The PDK used here is IHP SG13G2 with a modified .lib file: the timing, capacitance and power values were changed, while the .lef, .gds and wire RC files are unchanged. All results below are for the modified .lib, and differ from what the original PDK gives.

--- src/rtl/line_mem_initiator.sv ---
// Line-to-word request sequencer between the cache FSM and the SRAM controller.
// One fill or writeback line is issued as WORDS_PER_LINE back-to-back word transfers.
package line_mem_pkg;
  typedef struct packed {
    logic        valid;
    logic        rw;
    logic [19:0] addr;
    logic [15:0] data;
  } cache_to_mem_type;

  typedef struct packed {
    logic        ready;
    logic [15:0] data;
  } mem_to_cache_type;
endpackage

module line_mem_initiator
  import line_mem_pkg::*;
#(
  parameter int WORDS_PER_LINE = 8,
  parameter int ADDR_W         = 20,
  parameter int DATA_W         = 16,
  localparam int IDX_W         = $clog2(WORDS_PER_LINE),
  localparam int LINE_W        = ADDR_W - IDX_W
) (
  input  logic                             clk,
  input  logic                             rst,
  input  logic                             req_valid,
  output logic                             req_ready,
  input  logic                             req_rw,
  input  logic [LINE_W-1:0]                req_line_addr,
  input  logic [WORDS_PER_LINE*DATA_W-1:0] req_wdata,
  output logic                             done,
  output logic [WORDS_PER_LINE*DATA_W-1:0] rdata,
  output cache_to_mem_type                 mem_req,
  input  mem_to_cache_type                 mem_rsp
);

  typedef enum logic [1:0] {
    IDLE,
    XFER,
    DONE
  } state_t;

  localparam logic [IDX_W-1:0] LAST = IDX_W'(WORDS_PER_LINE - 1);

  state_t            state;
  logic [IDX_W-1:0]  idx;
  logic [IDX_W-1:0]  nidx;
  logic [LINE_W-1:0] line_q;
  logic [DATA_W-1:0] wbuf [WORDS_PER_LINE];

  assign req_ready = (state == IDLE);
  assign nidx      = idx + IDX_W'(1);

  // Writeback line is kept locally so the cache FSM may change req_wdata
  always_ff @(posedge clk) begin
    if (state == IDLE && req_valid) begin
      for (int i = 0; i < WORDS_PER_LINE; i++) begin
        wbuf[i] <= req_wdata[i*DATA_W +: DATA_W];
      end
    end
  end

  always_ff @(posedge clk) begin
    if (!rst) begin
      state   <= IDLE;
      idx     <= '0;
      line_q  <= '0;
      done    <= 1'b0;
      rdata   <= '0;
      mem_req <= '0;
    end else begin
      done <= 1'b0;
      unique case (state)
        IDLE: begin
          if (req_valid) begin
            line_q        <= req_line_addr;
            idx           <= '0;
            state         <= XFER;
            mem_req.valid <= 1'b1;
            mem_req.rw    <= req_rw;
            mem_req.addr  <= {req_line_addr, IDX_W'(0)};
            mem_req.data  <= req_wdata[DATA_W-1:0];
          end
        end
        XFER: begin
          if (mem_rsp.ready) begin
            if (!mem_req.rw) begin
              for (int i = 0; i < WORDS_PER_LINE; i++) begin
                if (idx == IDX_W'(i)) begin
                  rdata[i*DATA_W +: DATA_W] <= mem_rsp.data;
                end
              end
            end
            if (idx == LAST) begin
              state         <= DONE;
              done          <= 1'b1;
              mem_req.valid <= 1'b0;
            end else begin
              idx          <= nidx;
              mem_req.addr <= {line_q, nidx};
              mem_req.data <= wbuf[nidx];
            end
          end
        end
        DONE: begin
          state <= IDLE;
        end
        default: begin
          state <= IDLE;
        end
      endcase
    end
  end

endmodule

--- config.mk ---
export PLATFORM = ihp-sg13g2
export DESIGN_NAME = line_mem_initiator
export DESIGN_NICKNAME = d
export VERILOG_FILES = /design/src/rtl/line_mem_initiator.sv
export SDC_FILE = /design/constraint.sdc
export NUM_CORES = 1
export LEC_CHECK = 0
export BUFFER_PORTS_ARGS = -buffer_cell sg13g2_buf_2
export CORE_MARGIN = 18
export CORE_UTILIZATION = 35
export DETAILED_ROUTE_END_ITERATION = 16
export LIB_FILES = /design/modified/sg13g2_stdcell_typ_1p20V_25C.lib
export SLEW_MARGIN = 20
export SYNTH_ARGS = -nofsm -noshare
export SYNTH_HDL_FRONTEND = slang
export SYNTH_SLANG_ARGS = --single-unit
--- constraint.sdc ---
create_clock -name clk -period 0.8 [get_ports clk]
set_input_delay 0.04 -clock clk [delete_from_list [all_inputs] [get_ports clk]]
set_output_delay 0.04 -clock clk [all_outputs]
set_load 0.05 [all_outputs]
--- ihp-sg13g2_excerpts/config.mk ---
# Excerpt of ihp-sg13g2/config.mk
# A value set with ?= is a default, which the design's own settings replace.
export DONT_USE_CELLS += \
sg13g2_lgcp_1 \
sg13g2_sighold \
sg13g2_slgcp_1 \
sg13g2_dfrbp_2
export CORE_MARGIN ?= 17.5
export PLACE_DENSITY ?= 0.65
export MIN_ROUTING_LAYER    ?= Metal2
export MAX_ROUTING_LAYER    ?= Metal5
--- ihp-sg13g2_excerpts/tech.lef ---
# Excerpt of ihp-sg13g2/lef/sg13g2_tech.lef
LAYER Metal1
  TYPE ROUTING ;
  DIRECTION HORIZONTAL ;
  PITCH 0.42 ;
  WIDTH 0.16 ;
END Metal1
LAYER Metal2
  TYPE ROUTING ;
  DIRECTION VERTICAL ;
  PITCH 0.48 ;
  WIDTH 0.20 ;
END Metal2
LAYER Metal3
  TYPE ROUTING ;
  DIRECTION HORIZONTAL ;
  PITCH 0.42 ;
  WIDTH 0.20 ;
END Metal3
LAYER Metal4
  TYPE ROUTING ;
  DIRECTION VERTICAL ;
  PITCH 0.48 ;
  WIDTH 0.20 ;
END Metal4
LAYER Metal5
  TYPE ROUTING ;
  DIRECTION HORIZONTAL ;
  PITCH 0.42 ;
  WIDTH 0.20 ;
END Metal5
# Excerpt of ihp-sg13g2/lef/sg13g2_stdcell.lef
SITE CoreSite
  CLASS CORE ;
  SIZE 0.48 BY 3.78 ;
END CoreSite
--- ihp-sg13g2_excerpts/setRC.tcl ---
# Excerpt of ihp-sg13g2/setRC.tcl
# kohm/um and pF/um, for estimates until the routed wires are extracted.
set_layer_rc -layer Metal2 -resistance 2.53519E-03 -capacitance 1.69121E-04
set_layer_rc -layer Metal3 -resistance 1.54329E-03 -capacitance 1.82832E-04
set_layer_rc -layer Metal4 -resistance 6.31424E-04 -capacitance 1.66454E-04
set_layer_rc -layer Metal5 -resistance 6.84051E-04 -capacitance 8.57431E-05
set_wire_rc -signal -resistance 2.07259E-03 -capacitance 1.73072E-04
set_wire_rc -clock -resistance 2.48603E-03 -capacitance 1.44812E-04
--- ihp-sg13g2_excerpts/modified/cells.lib ---
/* Modified .lib (not the original IHP SG13G2 values) */
/* Excerpt of the modified library that the flow read. Cells: for some kinds of gate, the type with
   the most instances after synthesis of run 1. Some cells of the worst setup path after layout of
   run 1 are included. Some of that path's arcs have their delay table, with only the index points
   near the path's slews and loads. Further tables are examples, with their first few index points
   only. Other cells, attributes and tables are omitted. */
/* /design/modified/sg13g2_stdcell_typ_1p20V_25C.lib (modified) */
library (sg13g2_stdcell_typ_1p20V_25C) {
  delay_model : table_lookup;
  capacitive_load_unit (1,pf);
  leakage_power_unit : "1pW";
  time_unit : "1ns";
  voltage_unit : "1V";
  nom_voltage : 1.2;
  power_lut_template (POWER_7x7ds1) {
    variable_1 : input_transition_time;
    variable_2 : total_output_net_capacitance;
  }
  lu_table_template (TIMING_DELAY_7x7ds1) {
    variable_1 : input_net_transition;
    variable_2 : total_output_net_capacitance;
  }
  power_lut_template (passive_POWER_7x1ds1) {
    variable_1 : input_transition_time;
  }
  cell (sg13g2_a21oi_1) {
    area : 9.072;
    cell_leakage_power : 157.978;
    pin (Y) {
      direction : "output";
      function : "!((A1*A2)+B1)";
      internal_power () {
        related_pin : "B1";
        rise_power (POWER_7x7ds1) {
          index_1 ("0.0186, 0.0966, 0.174");
          index_2 ("0.001, 0.0234, 0.039");
          values ( \
            "0.00169768, 0.0020364, 0.00200516", \
            "0.00165268, 0.00184801, 0.00188437", \
            "0.00176926, 0.00179006, 0.0018351" \
          );
        }
      }
    }
    pin (A1) {
      direction : "input";
      capacitance : 0.00340573;
    }
    pin (A2) {
      direction : "input";
      capacitance : 0.00344592;
    }
    pin (B1) {
      direction : "input";
      capacitance : 0.00325247;
    }
  }
  cell (sg13g2_a21oi_2) {
    area : 14.5152;
    pin (Y) {
      direction : "output";
      function : "!((A1*A2)+B1)";
      timing () {
        related_pin : "A2";
        timing_sense : negative_unate;
        timing_type : combinational;
        cell_rise (TIMING_DELAY_7x7ds1) {
          index_1 ("0.0186, 0.0966, 0.174");
          index_2 ("0.001, 0.0468");
          values ( \
            "0.033657, 0.122577", \
            "0.0518421, 0.144445", \
            "0.0623932, 0.162816" \
          );
        }
      }
    }
    pin (A1) {
      direction : "input";
      capacitance : 0.00656874;
    }
    pin (A2) {
      direction : "input";
      capacitance : 0.00687072;
    }
    pin (B1) {
      direction : "input";
      capacitance : 0.00637332;
    }
  }
  cell (sg13g2_and2_1) {
    area : 9.072;
    cell_leakage_power : 151.371;
    pin (X) {
      direction : "output";
      function : "(A*B)";
    }
    pin (A) {
      direction : "input";
      capacitance : 0.00272054;
    }
    pin (B) {
      direction : "input";
      capacitance : 0.00271365;
    }
  }
  cell (sg13g2_and3_1) {
    area : 12.7008;
    pin (X) {
      direction : "output";
      function : "(A*B*C)";
      timing () {
        related_pin : "A";
        timing_sense : positive_unate;
        timing_type : combinational;
        cell_rise (TIMING_DELAY_7x7ds1) {
          index_1 ("0.0186, 0.0966");
          index_2 ("0.001, 0.0234, 0.039");
          values ( \
            "0.0674253, 0.124131, 0.157103", \
            "0.091275, 0.148363, 0.181552" \
          );
        }
      }
    }
    pin (A) {
      direction : "input";
      capacitance : 0.00271322;
    }
    pin (B) {
      direction : "input";
      capacitance : 0.00269042;
    }
    pin (C) {
      direction : "input";
      capacitance : 0.00269905;
    }
  }
  cell (sg13g2_buf_1) {
    area : 7.2576;
    cell_leakage_power : 169.888;
    pin (X) {
      direction : "output";
      function : "A";
    }
    pin (A) {
      direction : "input";
      capacitance : 0.00215022;
    }
  }
  cell (sg13g2_buf_2) {
    area : 9.072;
    pin (X) {
      direction : "output";
      function : "A";
      timing () {
        related_pin : "A";
        timing_sense : positive_unate;
        timing_type : combinational;
        cell_rise (TIMING_DELAY_7x7ds1) {
          index_1 ("0.0186, 0.0966");
          index_2 ("0.001, 0.0468, 0.078");
          values ( \
            "0.0521435, 0.117368, 0.158069", \
            "0.0869628, 0.153192, 0.193849" \
          );
        }
      }
    }
    pin (A) {
      direction : "input";
      capacitance : 0.0024883;
    }
  }
  cell (sg13g2_buf_8) {
    area : 23.5872;
    pin (X) {
      direction : "output";
      function : "A";
      timing () {
        related_pin : "A";
        timing_sense : positive_unate;
        timing_type : combinational;
        cell_rise (TIMING_DELAY_7x7ds1) {
          index_1 ("0.0186, 0.0966");
          index_2 ("0.001, 0.1872, 0.312");
          values ( \
            "0.0519595, 0.119701, 0.160498", \
            "0.087121, 0.155956, 0.196614" \
          );
        }
      }
    }
    pin (A) {
      direction : "input";
      capacitance : 0.00813749;
    }
  }
  cell (sg13g2_dfrbpq_1) {
    area : 48.9888;
    cell_leakage_power : 449.254;
    pin (Q) {
      direction : "output";
      function : "IQ";
    }
    pin (CLK) {
      direction : "input";
      capacitance : 0.00379446;
      internal_power () {
        rise_power (passive_POWER_7x1ds1) {
          index_1 ("0.0186, 0.0966, 0.174");
          values ( \
            "0.00994212, 0.00959445, 0.00961821" \
          );
        }
      }
    }
    pin (D) {
      direction : "input";
      capacitance : 0.00194488;
    }
    pin (RESET_B) {
      direction : "input";
      capacitance : 0.00696872;
    }
    ff (IQ,IQN) {
      clear : "RESET_B'";
      clocked_on : "CLK";
      next_state : "D";
    }
  }
  cell (sg13g2_dfrbpq_2) {
    area : 50.8032;
    pin (Q) {
      direction : "output";
      function : "IQ";
      timing () {
        related_pin : "CLK";
        timing_sense : non_unate;
        timing_type : rising_edge;
        cell_rise (TIMING_DELAY_7x7ds1) {
          index_1 ("0.0186, 0.0966");
          index_2 ("0.001, 0.0468");
          values ( \
            "0.0887639, 0.1268", \
            "0.108665, 0.146696" \
          );
        }
      }
    }
    pin (CLK) {
      direction : "input";
      capacitance : 0.00380731;
    }
    pin (D) {
      direction : "input";
      capacitance : 0.00194989;
    }
    pin (RESET_B) {
      direction : "input";
      capacitance : 0.00702909;
    }
    ff (IQ,IQN) {
      clear : "RESET_B'";
      clocked_on : "CLK";
      next_state : "D";
    }
  }
  cell (sg13g2_inv_1) {
    area : 5.4432;
    cell_leakage_power : 69.9336;
    pin (Y) {
      direction : "output";
      function : "!(A)";
      timing () {
        related_pin : "A";
        timing_sense : negative_unate;
        timing_type : combinational;
        cell_rise (TIMING_DELAY_7x7ds1) {
          index_1 ("0.0186, 0.0966, 0.174");
          index_2 ("0.001, 0.0234, 0.039");
          values ( \
            "0.0197421, 0.081501, 0.123012", \
            "0.0382401, 0.122284, 0.165448", \
            "0.0474809, 0.154589, 0.202788" \
          );
        }
      }
    }
    pin (A) {
      direction : "input";
      capacitance : 0.0028101;
    }
  }
  cell (sg13g2_mux2_1) {
    area : 18.144;
    cell_leakage_power : 347.338;
    pin (X) {
      direction : "output";
      function : "(!S*A0)+(S*A1)";
      timing () {
        related_pin : "A0";
        timing_sense : positive_unate;
        timing_type : combinational;
        cell_rise (TIMING_DELAY_7x7ds1) {
          index_1 ("0.0186, 0.0966");
          index_2 ("0.001, 0.0234, 0.039");
          values ( \
            "0.0692086, 0.131073, 0.169959", \
            "0.100319, 0.162475, 0.201445" \
          );
        }
      }
      internal_power () {
        related_pin : "S";
        rise_power (POWER_7x7ds1) {
          index_1 ("0.0186, 0.0966, 0.174");
          index_2 ("0.001, 0.0234");
          values ( \
            "0.00780602, 0.00813334", \
            "0.00772747, 0.00803819", \
            "0.00770064, 0.00795047" \
          );
        }
      }
    }
    pin (A0) {
      direction : "input";
      capacitance : 0.00386496;
    }
    pin (A1) {
      direction : "input";
      capacitance : 0.00400961;
    }
    pin (S) {
      direction : "input";
      capacitance : 0.00701993;
    }
  }
  cell (sg13g2_nand2_1) {
    area : 7.2576;
    cell_leakage_power : 80.4331;
    pin (Y) {
      direction : "output";
      function : "!(A*B)";
      timing () {
        related_pin : "A";
        timing_sense : negative_unate;
        timing_type : combinational;
        cell_fall (TIMING_DELAY_7x7ds1) {
          index_1 ("0.0186, 0.0966, 0.174");
          index_2 ("0.001, 0.0234, 0.039");
          values ( \
            "0.0153761, 0.0633124, 0.0958203", \
            "0.0269949, 0.0844555, 0.11739", \
            "0.0335441, 0.102611, 0.137797" \
          );
        }
      }
    }
    pin (A) {
      direction : "input";
      capacitance : 0.00317452;
    }
    pin (B) {
      direction : "input";
      capacitance : 0.00327593;
    }
  }
  cell (sg13g2_nor2_1) {
    area : 7.2576;
    cell_leakage_power : 129.361;
    pin (Y) {
      direction : "output";
      function : "!(A+B)";
    }
    pin (A) {
      direction : "input";
      capacitance : 0.00422655;
    }
    pin (B) {
      direction : "input";
      capacitance : 0.00405749;
    }
  }
  cell (sg13g2_nor2b_2) {
    area : 12.7008;
    pin (Y) {
      direction : "output";
      function : "!(A+!B_N)";
      timing () {
        related_pin : "B_N";
        timing_sense : positive_unate;
        timing_type : combinational;
        cell_rise (TIMING_DELAY_7x7ds1) {
          index_1 ("0.0186, 0.0966");
          index_2 ("0.001, 0.0468");
          values ( \
            "0.0597035, 0.162626", \
            "0.0886038, 0.191617" \
          );
        }
      }
    }
    pin (A) {
      direction : "input";
      capacitance : 0.00788359;
    }
    pin (B_N) {
      direction : "input";
      capacitance : 0.00372585;
    }
  }
  cell (sg13g2_o21ai_1) {
    area : 9.072;
    cell_leakage_power : 176.03;
    pin (Y) {
      direction : "output";
      function : "!((A1+A2)*B1)";
      timing () {
        related_pin : "A1";
        timing_sense : negative_unate;
        timing_type : combinational;
        cell_rise (TIMING_DELAY_7x7ds1) {
          index_1 ("0.0186, 0.0966, 0.174");
          index_2 ("0.001, 0.0234");
          values ( \
            "0.0487943, 0.163248", \
            "0.0696043, 0.186903", \
            "0.0831353, 0.207148" \
          );
        }
      }
    }
    pin (A1) {
      direction : "input";
      capacitance : 0.0032704;
    }
    pin (A2) {
      direction : "input";
      capacitance : 0.00324038;
    }
    pin (B1) {
      direction : "input";
      capacitance : 0.00311334;
    }
  }
  cell (sg13g2_or3_1) {
    area : 12.7008;
    cell_leakage_power : 149.965;
    pin (X) {
      direction : "output";
      function : "(A+B+C)";
      timing () {
        related_pin : "A";
        timing_sense : positive_unate;
        timing_type : combinational;
        cell_rise (TIMING_DELAY_7x7ds1) {
          index_1 ("0.0186, 0.0966");
          index_2 ("0.001, 0.0234");
          values ( \
            "0.0419617, 0.0859281", \
            "0.0685373, 0.11276" \
          );
        }
      }
    }
    pin (A) {
      direction : "input";
      capacitance : 0.00238669;
    }
    pin (B) {
      direction : "input";
      capacitance : 0.00232542;
    }
    pin (C) {
      direction : "input";
      capacitance : 0.00221083;
    }
  }
  cell (sg13g2_tiehi) {
    area : 7.2576;
    cell_leakage_power : 51.6788;
    pin (L_HI) {
      direction : "output";
      function : "1";
    }
  }
  cell (sg13g2_xnor2_1) {
    area : 14.5152;
    cell_leakage_power : 190.872;
    pin (Y) {
      direction : "output";
      function : "!(A^B)";
      timing () {
        related_pin : "A";
        timing_sense : non_unate;
        timing_type : combinational;
        cell_rise (TIMING_DELAY_7x7ds1) {
          index_1 ("0.0186, 0.0966, 0.174");
          index_2 ("0.001, 0.0234");
          values ( \
            "0.0288299, 0.0987999", \
            "0.043427, 0.115849", \
            "0.052495, 0.130575" \
          );
        }
      }
    }
    pin (A) {
      direction : "input";
      capacitance : 0.00646506;
    }
    pin (B) {
      direction : "input";
      capacitance : 0.00585156;
    }
  }
}
Results with the modified .lib:
Word-level counts from Yosys, hierarchy flattened --
Memories as Yosys holds them, arrays and structs flattened. Cells that the tools add are included. W data, S select, Z words.
Word-level totals: bits in registers 189, bits in latches 0, memory bits (writable) 128, memory bits (read-only) 0, bits of input ports 166, output and inout bits 168, memories 1
Operators by class: add/sub/neg operators 1, multipliers 0, div/mod/pow operators 0, $lt $le $gt $ge 0, equal/unequal tests 12, shifts and indexed selects 0, mux-type cells 18, bitwise gates (word level) 1, reductions and logical operators 17
Memories:
- wbuf | words 8, bits a word 16, read ports 1, clocked after memory_dff 0, write ports 8, line 51 | logic [DATA_W-1:0] wbuf [WORDS_PER_LINE];
Operator list (number):
- $mux W36 | 2
- $pmux W36 S2 | 1
- $reduce_and A4 Y1 | 10
- $mux W38 | 1
- $eq A3 B3 Y1 const B | 4
- $mux W3 | 3
- $ne A2 B2 Y1 const B | 4
- $eq A3 B2 Y1 const B | 2
- $mux W2 | 3
- $pmux W3 S2 | 1
- $reduce_and A3 Y1 | 2
- $mux W1 | 5
- $pmux W2 S2 | 1
- $add A3 B1 Y3 const B | 1
- $eq A3 B1 Y1 const B | 1
- $logic_not A3 Y1 | 1
- $eq A2 B1 Y1 const B | 1
- $logic_not A2 Y1 | 1
- $pmux W1 S2 | 1
- $reduce_and A2 Y1 | 1
- $reduce_bool A2 Y1 | 1
- $logic_and A1 B1 Y1 | 1
- $not A1 Y1 | 1

Logic depth before layout (Yosys ltp) --
Gate-level depths: netlist of run 1. An unclocked memory read counts as a cell.
depth after elaboration 5, mapped depth 9, mapped depth without buffers 5

Worst setup path after synthesis of run 1 --
Ideal clock, no wire load.
kind reg-to-reg, start reg mem_req[16] (netlist name), end reg mem_req[10] (netlist bit), library setup time 0.063 ns, arrival time 0.899 ns, required time 0.737 ns, slack -0.162 ns, stages on the path, launching flop included 7, path buffers 3, clock period less this slack 0.962 ns, path through dfrbpq_1 -> buf_2 -> buf_4 -> buf_8 -> mux4_1 -> a221oi_1 -> a21oi_1
RTL lines:
- to (decl) | line 35 | output cache_to_mem_type mem_req,

Worst setup path in the final report of run 1 --
start reg state[0], end reg mem_req[19] (netlist bit)
On the way: longest elaborated chain between the ends 3, elaborated cells on any way between the ends 8
Ends and longest elaborated chain:
- from (decl) | line 47 | state_t state;
- from (signal assigned) | line 67 | state <= IDLE;
- from (signal assigned) | line 80 | state <= XFER;
- from (signal assigned) | line 97 | state <= DONE;
- $eq A2 B1 Y1 / $logic_not A2 Y1 (equally long branches) | line 75 | unique case (state)
- $ne A2 B2 Y1 (no line) / $reduce_bool A2 Y1 (equally long branches)
- $reduce_and A4 Y1 (no line)
Parallel ways exist; a longest one is shown, timed or not. A chain may end at the register's enable or synchronous reset.

Use of the excerpt's cells after synthesis of run 1 --
Instances and area:
- dfrbpq_1 | number 314, area of all instances 15382.5 um^2
- mux2_1 | number 176, area of all instances 3193.3 um^2
- a21oi_1 | number 120, area of all instances 1088.6 um^2
- nand2_1 | number 118, area of all instances 856.4 um^2
- and2_1 | number 49, area of all instances 444.5 um^2
- o21ai_1 | number 49, area of all instances 444.5 um^2
- buf_1 | number 48, area of all instances 348.4 um^2
- buf_8 | number 28, area of all instances 660.4 um^2
- buf_2 | number 27, area of all instances 244.9 um^2
- nor2_1 | number 23, area of all instances 166.9 um^2
- and3_1 | number 17, area of all instances 215.9 um^2
- inv_1 | number 4, area of all instances 21.8 um^2
- nor2b_2 | number 3, area of all instances 38.1 um^2
- a21oi_2 | number 1, area of all instances 14.5 um^2
- xnor2_1 | number 1, area of all instances 14.5 um^2
- or3_1 | number 1, area of all instances 12.7 um^2
- tiehi | number 1, area of all instances 7.3 um^2
- other types (11) | number 197, area of all instances 2883.1 um^2
- total | number 1177, area of all instances 26038.5 um^2

Cell delays on the worst setup path of the routed design of run 1 --
With extracted wires. A load is pins plus wire; the timer also models wire resistance, so a delay can differ from the table's value at that load.
Start of the path: kind reg-to-reg, clock arrival at the launching flip-flop 0.2914 ns
Arcs:
- dfrbpq_2 | timing arc CLK->Q, edge in and out rise->rise, wire delay to the input 0.0000 ns, slew at the input 0.0250 ns, fanout 4, load 0.0167 pF, cell delay 0.1034 ns, arrival at the output 0.3949 ns
- buf_2 | timing arc A->X, edge in and out rise->rise, wire delay to the input 0.0001 ns, slew at the input 0.0248 ns, fanout 3, load 0.0202 pF, cell delay 0.0822 ns, arrival at the output 0.4772 ns
- nand2_1 | timing arc A->Y, edge in and out rise->fall, wire delay to the input 0.0001 ns, slew at the input 0.0475 ns, fanout 1, load 0.0117 pF, cell delay 0.0441 ns, arrival at the output 0.5215 ns
- a21oi_2 | timing arc A2->Y, edge in and out fall->rise, wire delay to the input 0.0002 ns, slew at the input 0.0406 ns, fanout 3, load 0.0151 pF, cell delay 0.0665 ns, arrival at the output 0.5881 ns
- nor2b_2 | timing arc B_N->Y, edge in and out rise->rise, wire delay to the input 0.0001 ns, slew at the input 0.0581 ns, fanout 2, load 0.0227 pF, cell delay 0.1230 ns, arrival at the output 0.7112 ns
- buf_8 | timing arc A->X, edge in and out rise->rise, wire delay to the input 0.0002 ns, slew at the input 0.0827 ns, fanout 8, load 0.0753 pF, cell delay 0.1073 ns, arrival at the output 0.8187 ns
- buf_8 | timing arc A->X, edge in and out rise->rise, wire delay to the input 0.0024 ns, slew at the input 0.0477 ns, fanout 8, load 0.0408 pF, cell delay 0.0793 ns, arrival at the output 0.9004 ns
- and3_1 | timing arc A->X, edge in and out rise->rise, wire delay to the input 0.0010 ns, slew at the input 0.0312 ns, fanout 1, load 0.0109 pF, cell delay 0.0963 ns, arrival at the output 0.9978 ns
- nor3_2 | timing arc C->Y, edge in and out rise->fall, wire delay to the input 0.0002 ns, slew at the input 0.0453 ns, fanout 1, load 0.0036 pF, cell delay 0.0249 ns, arrival at the output 1.0229 ns
End of the path: arrival time 1.0229 ns, required time 1.0260 ns, slack 0.0032 ns

Results with the modified .lib:
==> results by group, run 1 <==
Finish
  – Sequential cell area: 15400 um2
  – Antenna Cells: 0
  – Area of the multi-input gates: 9410 um2
  – Commonest non-fill, non-tap cells in the layout: buf_2, tiehi, dfrbpq_1, mux2_1, dlygate4sd3_1
  – Post-layout nets: 2301
  – Share of layout cells above drive strength 1: 27.4%
  – Final Core Density: 52.4%
  – Area Growth Syn to Fin: 47.0%
  – Final std cells w/o fill: 2134
  – Fin area: 38300 um2
  – Fill cell count: 3797
  – Commonest non-fill, non-tap cell in the layout: buf_2

Floorplan
  – CORE AREA: 73000 um2
  – Die height: 309 um
  – Std-Cell Rows: 71
  – # Taps: 0
  – Die area: 95300 um2
  – I/O Pins: 334
  – Die width: 309 um
  – Initial core utilization: 35.6%

Setup path
  – Worst Setup SP: state[0]
  – Cells along the critical path: buf_2 -> nand2_1 -> a21oi_2 -> nor2b_2 -> buf_8 -> buf_8 -> and3_1 -> nor3_2
  – Worst r2r path cells: 8
  – Crit path capture type: flip-flop
  – Most numerous cell on the critical path: buf_8
  – FF-to-FF Start: state[0]
  – FF-to-FF End: mem_req[19]
  – Crit Path Category: reg -> reg
  – WP data arrival: 1.02 ns
  – R2r setup slk: 0.003 ns
  – CP peak stage delay: 0.12 ns
  – Buf/Inv on CP: 3
  – Crit start category: flip-flop
  – Critical Path End: mem_req[19]
  – CP Max Fanout: 8
  – Cell family with most CP delay: simple AND/OR/NAND/NOR gates
  – Crit-path slowest cell: nor2b_2
  – CP Depth: 8
  – Worst EP required: 1.03 ns

STA
  – Skew final: 0.0108 ns
  – FMAX: 1250 MHz
  – Max-slew violation count: 0
  – Slew margin rel.: 91.3%
  – Final hold violations: 0
  – Crit share post-route: 99.6%
  – Max-fanout violation count: 0
  – Min Tclk post-route: 0.797 ns
  – Total negative setup slack: 0 ns
  – Final setup fails: 0
  – Worst slew pin tran: 0.219 ns
  – Final WS setup: 0.00315 ns
  – RSZ-0062 raised after global routing: true

Synth
  – Netlist cell types: 28
  – #FFs+latches synth: 314
  – Syn_area_per_cell: 22.1 um2
  – Post-synthesis sequential area ratio: 59.1%
  – Cell area after synthesis: 26000 um2
  – Synthesized instance count: 1177
  – Ys flop type: dfrbpq_1
  – Syn. warnings: 1

Global routing
  – Grt total ovfl: 0
  – Vias in the first global route: 12.0k
  – Largest net degree at the start of global routing: 9
  – Initial antenna violation count: 0
  – Global Route Usage Sum: 8.64%
  – First-pass GRT wire length: 93900 um

CTS
  – CTS tree: done
  – Clock root buffer: buf_8
  – CTS max path bufs: 3
  – CTS clk-pin slew, worst paths: 0.03 ns
  – Clock latency on the worst-skew pair: 0.29 ns
  – TritonCTS Buffers: 49
  – H-Tree Level Count: 3
  – CTS sink cnt: 314

Placed design
  – Placed Instances: 1896
  – Placer Congestion: 0.546
  – Number of I/O port buffers: 333
  – Post-DP HPWL: 48800 um
  – Pre-CTS WS: -0.157 ns
  – Dpl cell area: 32200 um2

Power
  – Worst vdd ir: 20.0 mV
  – Leakage power: 2480 nW
  – PwrDens: 929 nW/um2

Route
  – # DRC: 0
  – DR WL/cell: 30.9 um
  – Antenna Nets Post-Route: 0
  – Via density: 5.39
  – TritonRoute pass-1 iters: 4
  – Drt initial violations: 545
  – Final Routed Wirelength: 66000 um
  – Via count: 11.5k

Worst hold path
  – Hold crit path type: in -> reg
  – Hold Startpoint: req_valid

Flow run
  – Number of max-cap violations: 0

Status
  – Status: finished clean
==> sequential cells by signal (all words and copies together) (netlist names) <==
register	count
rdata	128
wbuf	128
mem_req	38
line_q	17
state	2
done	1
==> repair_timing <==
action	CTS	global route
pin swaps	5	6
hold buffers	162	0
hold endpoints to repair	259	0
gates resized for setup	26	130
setup endpoints to repair	187	262
setup buffers	7	19
==> worst min-delay path by stage <==
stage	to	slack [ns]	cells past startpoint
finish	state[0]	0.04	6
global route	state[0]	0.01	6
CTS	state[0]	0.009	6
detailed placement	rdata[44]	0.16	2
global placement	rdata[7]	0.15	2
floorplan	line_q[0]	0.1	2
==> cell type report <==
class,instances,share of cell area (%)
flip-flops and latches,314,40.2
multi-input cells,743,24.6
clock inverters,1,0.0474
clock buffers,49,5.30
inverters,4,0.0616
repair buffers,709,23.8
tie cells,314,5.96
==> power by group <==
group,internal [mW],switching (mW)
clock network,4.30,5.14
registers,21.0,0.746
logic,2.02,2.36
==> routing by layer <==
metal / up-vias / routed length [um] / GRT usage [%]
Metal5: - / 0 / 0
Metal4: 0 / 1420 / 0.147
Metal3: 190 / 29500 / 14.1
Metal2: 5323 / 35000 / 20.9
Metal1: 5988 / - / -
==> metrics by stage <==
stage,power [mW],hold WS (ns)
global route,36.7,0.0141
CTS,35.4,0.00883
finish,35.6,0.0364
global placement,25.5,0.154
floorplan,24.3,0.0994
detailed placement,25.6,0.156
==> Yosys cell counts (3+ instances only) <==
cell type  instances  share of area [%]
inv_1              4              0.084
nor2b_2            3               0.15
buf_1             48                1.3
a221oi_1          16               0.89
nand3_1           36                1.3
o21ai_1           49                1.7
buf_2             27               0.94
buf_4             12               0.67
nor2_1            23               0.64
and3_1            17               0.83
mux2_1           176                 12
dfrbpq_1         314                 59
nand2b_1          71                2.5
and2_1            49                1.7
mux4_1            32                4.7
nand2_1          118                3.3
nor2_2             3               0.13
buf_8             28                2.5
nor2b_1            4               0.14
a21oi_1          120                4.2
nor3_1            20               0.70
==> cells by family after synthesis <==
family,count (synthesis),synth area share (%)
simple gates,348,11.5
flops,314,59.1
mux,208,16.9
compound gates,186,6.84
buf+inv,119,5.57
xor+xnor,1,0.0557
other cells,1,0.0279
==> worst min-delay path, cell delays in order <==
cell and delay (ns):
buf_2 0.06, nand2b_2 0.02, nor3_2 0.03, buf_4 0.09, a21oi_1 0.04, nor2_1 0.02
No activity file was read; power rests on OpenSTA's default activity.
==> run 2, diff against run 1 <==
--- a/config.mk
+++ b/config.mk
@@ -6,7 +6,7 @@
 export NUM_CORES = 1
 export LEC_CHECK = 0
 export BUFFER_PORTS_ARGS = -buffer_cell sg13g2_buf_2
-export CORE_MARGIN = 18
+export CORE_MARGIN = 35
 export CORE_UTILIZATION = 35
 export DETAILED_ROUTE_END_ITERATION = 16
 export LIB_FILES = /design/modified/sg13g2_stdcell_typ_1p20V_25C.lib
Results with the modified .lib:
==> run 2 against run 1 <==
Compared with the run above: the run now ends with setup timing unresolved; utilization is 0.93 points higher; critical path type unchanged; clock power is 0.6% higher; largest power group unchanged; wire length is 11% higher.
==> results by group, run 2 (same netlist as run 1, synthesis figures left out) <==
Route
  – Via density: 5.42
  – Antenna Nets Post-Route: 0
  – Drt initial violations: 540
  – Via count: 11.6k
  – TritonRoute pass-1 iters: 4
  – Final Routed Wirelength: 73400 um
  – # DRC: 0
  – DR WL/cell: 34.2 um

STA
  – Crit share post-route: 104%
  – RSZ-0062 raised after global routing: true
  – Skew final: 0.00926 ns
  – Total negative setup slack: -0.0713 ns
  – Worst slew pin tran: 0.242 ns
  – FMAX: 1210 MHz
  – Final setup fails: 12
  – Max-fanout violation count: 0
  – Final hold violations: 0
  – Max-slew violation count: 0
  – Slew margin rel.: 90.3%
  – Final WS setup: -0.0286 ns
  – Min Tclk post-route: 0.829 ns

Finish
  – Post-layout nets: 2309
  – Fill cell count: 3788
  – Fin area: 39000 um2
  – Sequential cell area: 15400 um2
  – Commonest non-fill, non-tap cells in the layout: buf_2, tiehi, dfrbpq_1, mux2_1, dlygate4sd3_1
  – Area of the multi-input gates: 9580 um2
  – Share of layout cells above drive strength 1: 29.7%
  – Regs by FF count: rdata (128), wbuf (128), mem_req (38)
  – Commonest non-fill, non-tap cell in the layout: buf_2
  – Area Growth Syn to Fin: 49.8%
  – Antenna Cells: 0

Flow run
  – Number of max-cap violations: 0

Global routing
  – Routing usage on Metal2: 19.3%
  – Largest net degree at the start of global routing: 9
  – Global route hottest layer: Metal2
  – First-pass GRT wire length: 102000 um
  – Global Route Usage Sum: 7.81%
  – GR Util Metal3: 12.5%
  – Grt total ovfl: 0
  – Initial antenna violation count: 0
  – Vias in the first global route: 12.3k
  – Routing usage on Metal4: 0.171%

CTS
  – Clock root buffer: buf_8
  – Clock latency on the worst-skew pair: 0.29 ns
  – CTS sink cnt: 314
  – CTS max path bufs: 3
  – CTS tree: done
  – CTS clk-pin slew, worst paths: 0.03 ns
  – TritonCTS Buffers: 49
  – H-Tree Level Count: 3

Floorplan
  – Std-Cell Rows: 71
  – CORE AREA: 73200 um2
  – Initial core utilization: 35.6%
  – Die area: 117000 um2
  – # Taps: 0
  – I/O Pins: 334
  – Die width: 343 um
  – Die height: 343 um

Power
  – Leakage power: 2470 nW
  – Worst vdd ir: 15.0 mV
  – PwrDens: 914 nW/um2

Setup path
  – CP peak stage delay: 0.10 ns
  – Crit start category: flip-flop
  – Cell family with most CP delay: buffers and inverters
  – Crit path capture type: flip-flop
  – Buf/Inv on CP: 5
  – Most numerous cell on the critical path: buf_8
  – WP data arrival: 1.05 ns
  – Crit-path slowest cell: dfrbpq_2
  – CP Max Fanout: 8
  – Cells along the critical path: nor2b_2 -> buf_2 -> nand3_1 -> buf_8 -> buf_1 -> buf_8 -> buf_8 -> o21ai_1 -> a21oi_2
  – Crit Path Category: reg -> reg
  – Worst EP required: 1.03 ns

Placed design
  – Dpl cell area: 32500 um2
  – Post-DP HPWL: 55600 um
  – Placer Congestion: 0.594
  – Number of I/O port buffers: 333

Status
  – Failing checks: setup timing
  – Status: complete, but fails checks

Worst hold path
  – Hold crit path type: in -> reg
run 2: timing repair:
item,in CTS,in global routing
hold buffers,163,0
pin swaps,14,38
gates resized for setup,57,139
endpoints found under the hold margin,265,0
setup endpoints to repair,232,251
setup buffers,8,28
run 2: power breakdown:
group / internal (mW) / switching, mW
Combinational: 2.03 / 2.38
Sequential: 21.0 / 0.778
Clock: 4.33 / 5.18
run 2: worst paths after layout:
kind | slack [ns] | cells past startpoint | startpoint | to
max reg2reg | -0.03 | 9 | state[0] | rdata[62]
max | -0.03 | 9 | state[0] | rdata[62]
min reg2reg | 0.16 | 2 | rdata[47] | rdata[47]
min | 0.09 | 6 | req_valid | mem_req[36]
run 2: tightest hold or removal path, cell delays in order:
cell and delay [ns]:
buf_2 0.07, nand2b_2 0.02, nor3_2 0.03, buf_1 0.12, nand2_1 0.03, a21oi_1 0.03
run 2: stage by stage:
| step | setup WS, ns | total power, mW | hold slack, ns | instances | utilization, % |
|---|---|---|---|---|---|
| final | -0.0286 | 35.7 | 0.0859 | 2143 | 53.3 |
| after floorplan | -0.00423 | 24.3 | 0.0994 | 1490 | - |
| after global routing | -0.0919 | 36.8 | 0.0571 | 2143 | 53.3 |
| after global placement | -0.0906 | 25.6 | 0.151 | 1895 | 44.4 |
| after CTS | -0.0532 | 35.5 | 0.0497 | 2117 | 51.5 |
| after detailed placement | -0.0977 | 25.7 | 0.155 | 1895 | 44.4 |
run 2: layer usage:
layer   wire [um]  share of wire, %
Metal5          0                 0
Metal4       1680               2.3
Metal3      32500                44
Metal2      39200                53
run 2: final cells by class:
| type | instances | area share (%) |
|---|---|---|
| flip-flops and latches | 314 | 39.5 |
| repair buffers | 717 | 24.8 |
| multi-input cells | 743 | 24.6 |
| tie cells | 314 | 5.84 |
| clock buffers | 50 | 5.23 |
| inverters | 4 | 0.0605 |
| clock inverters | 1 | 0.0465 |
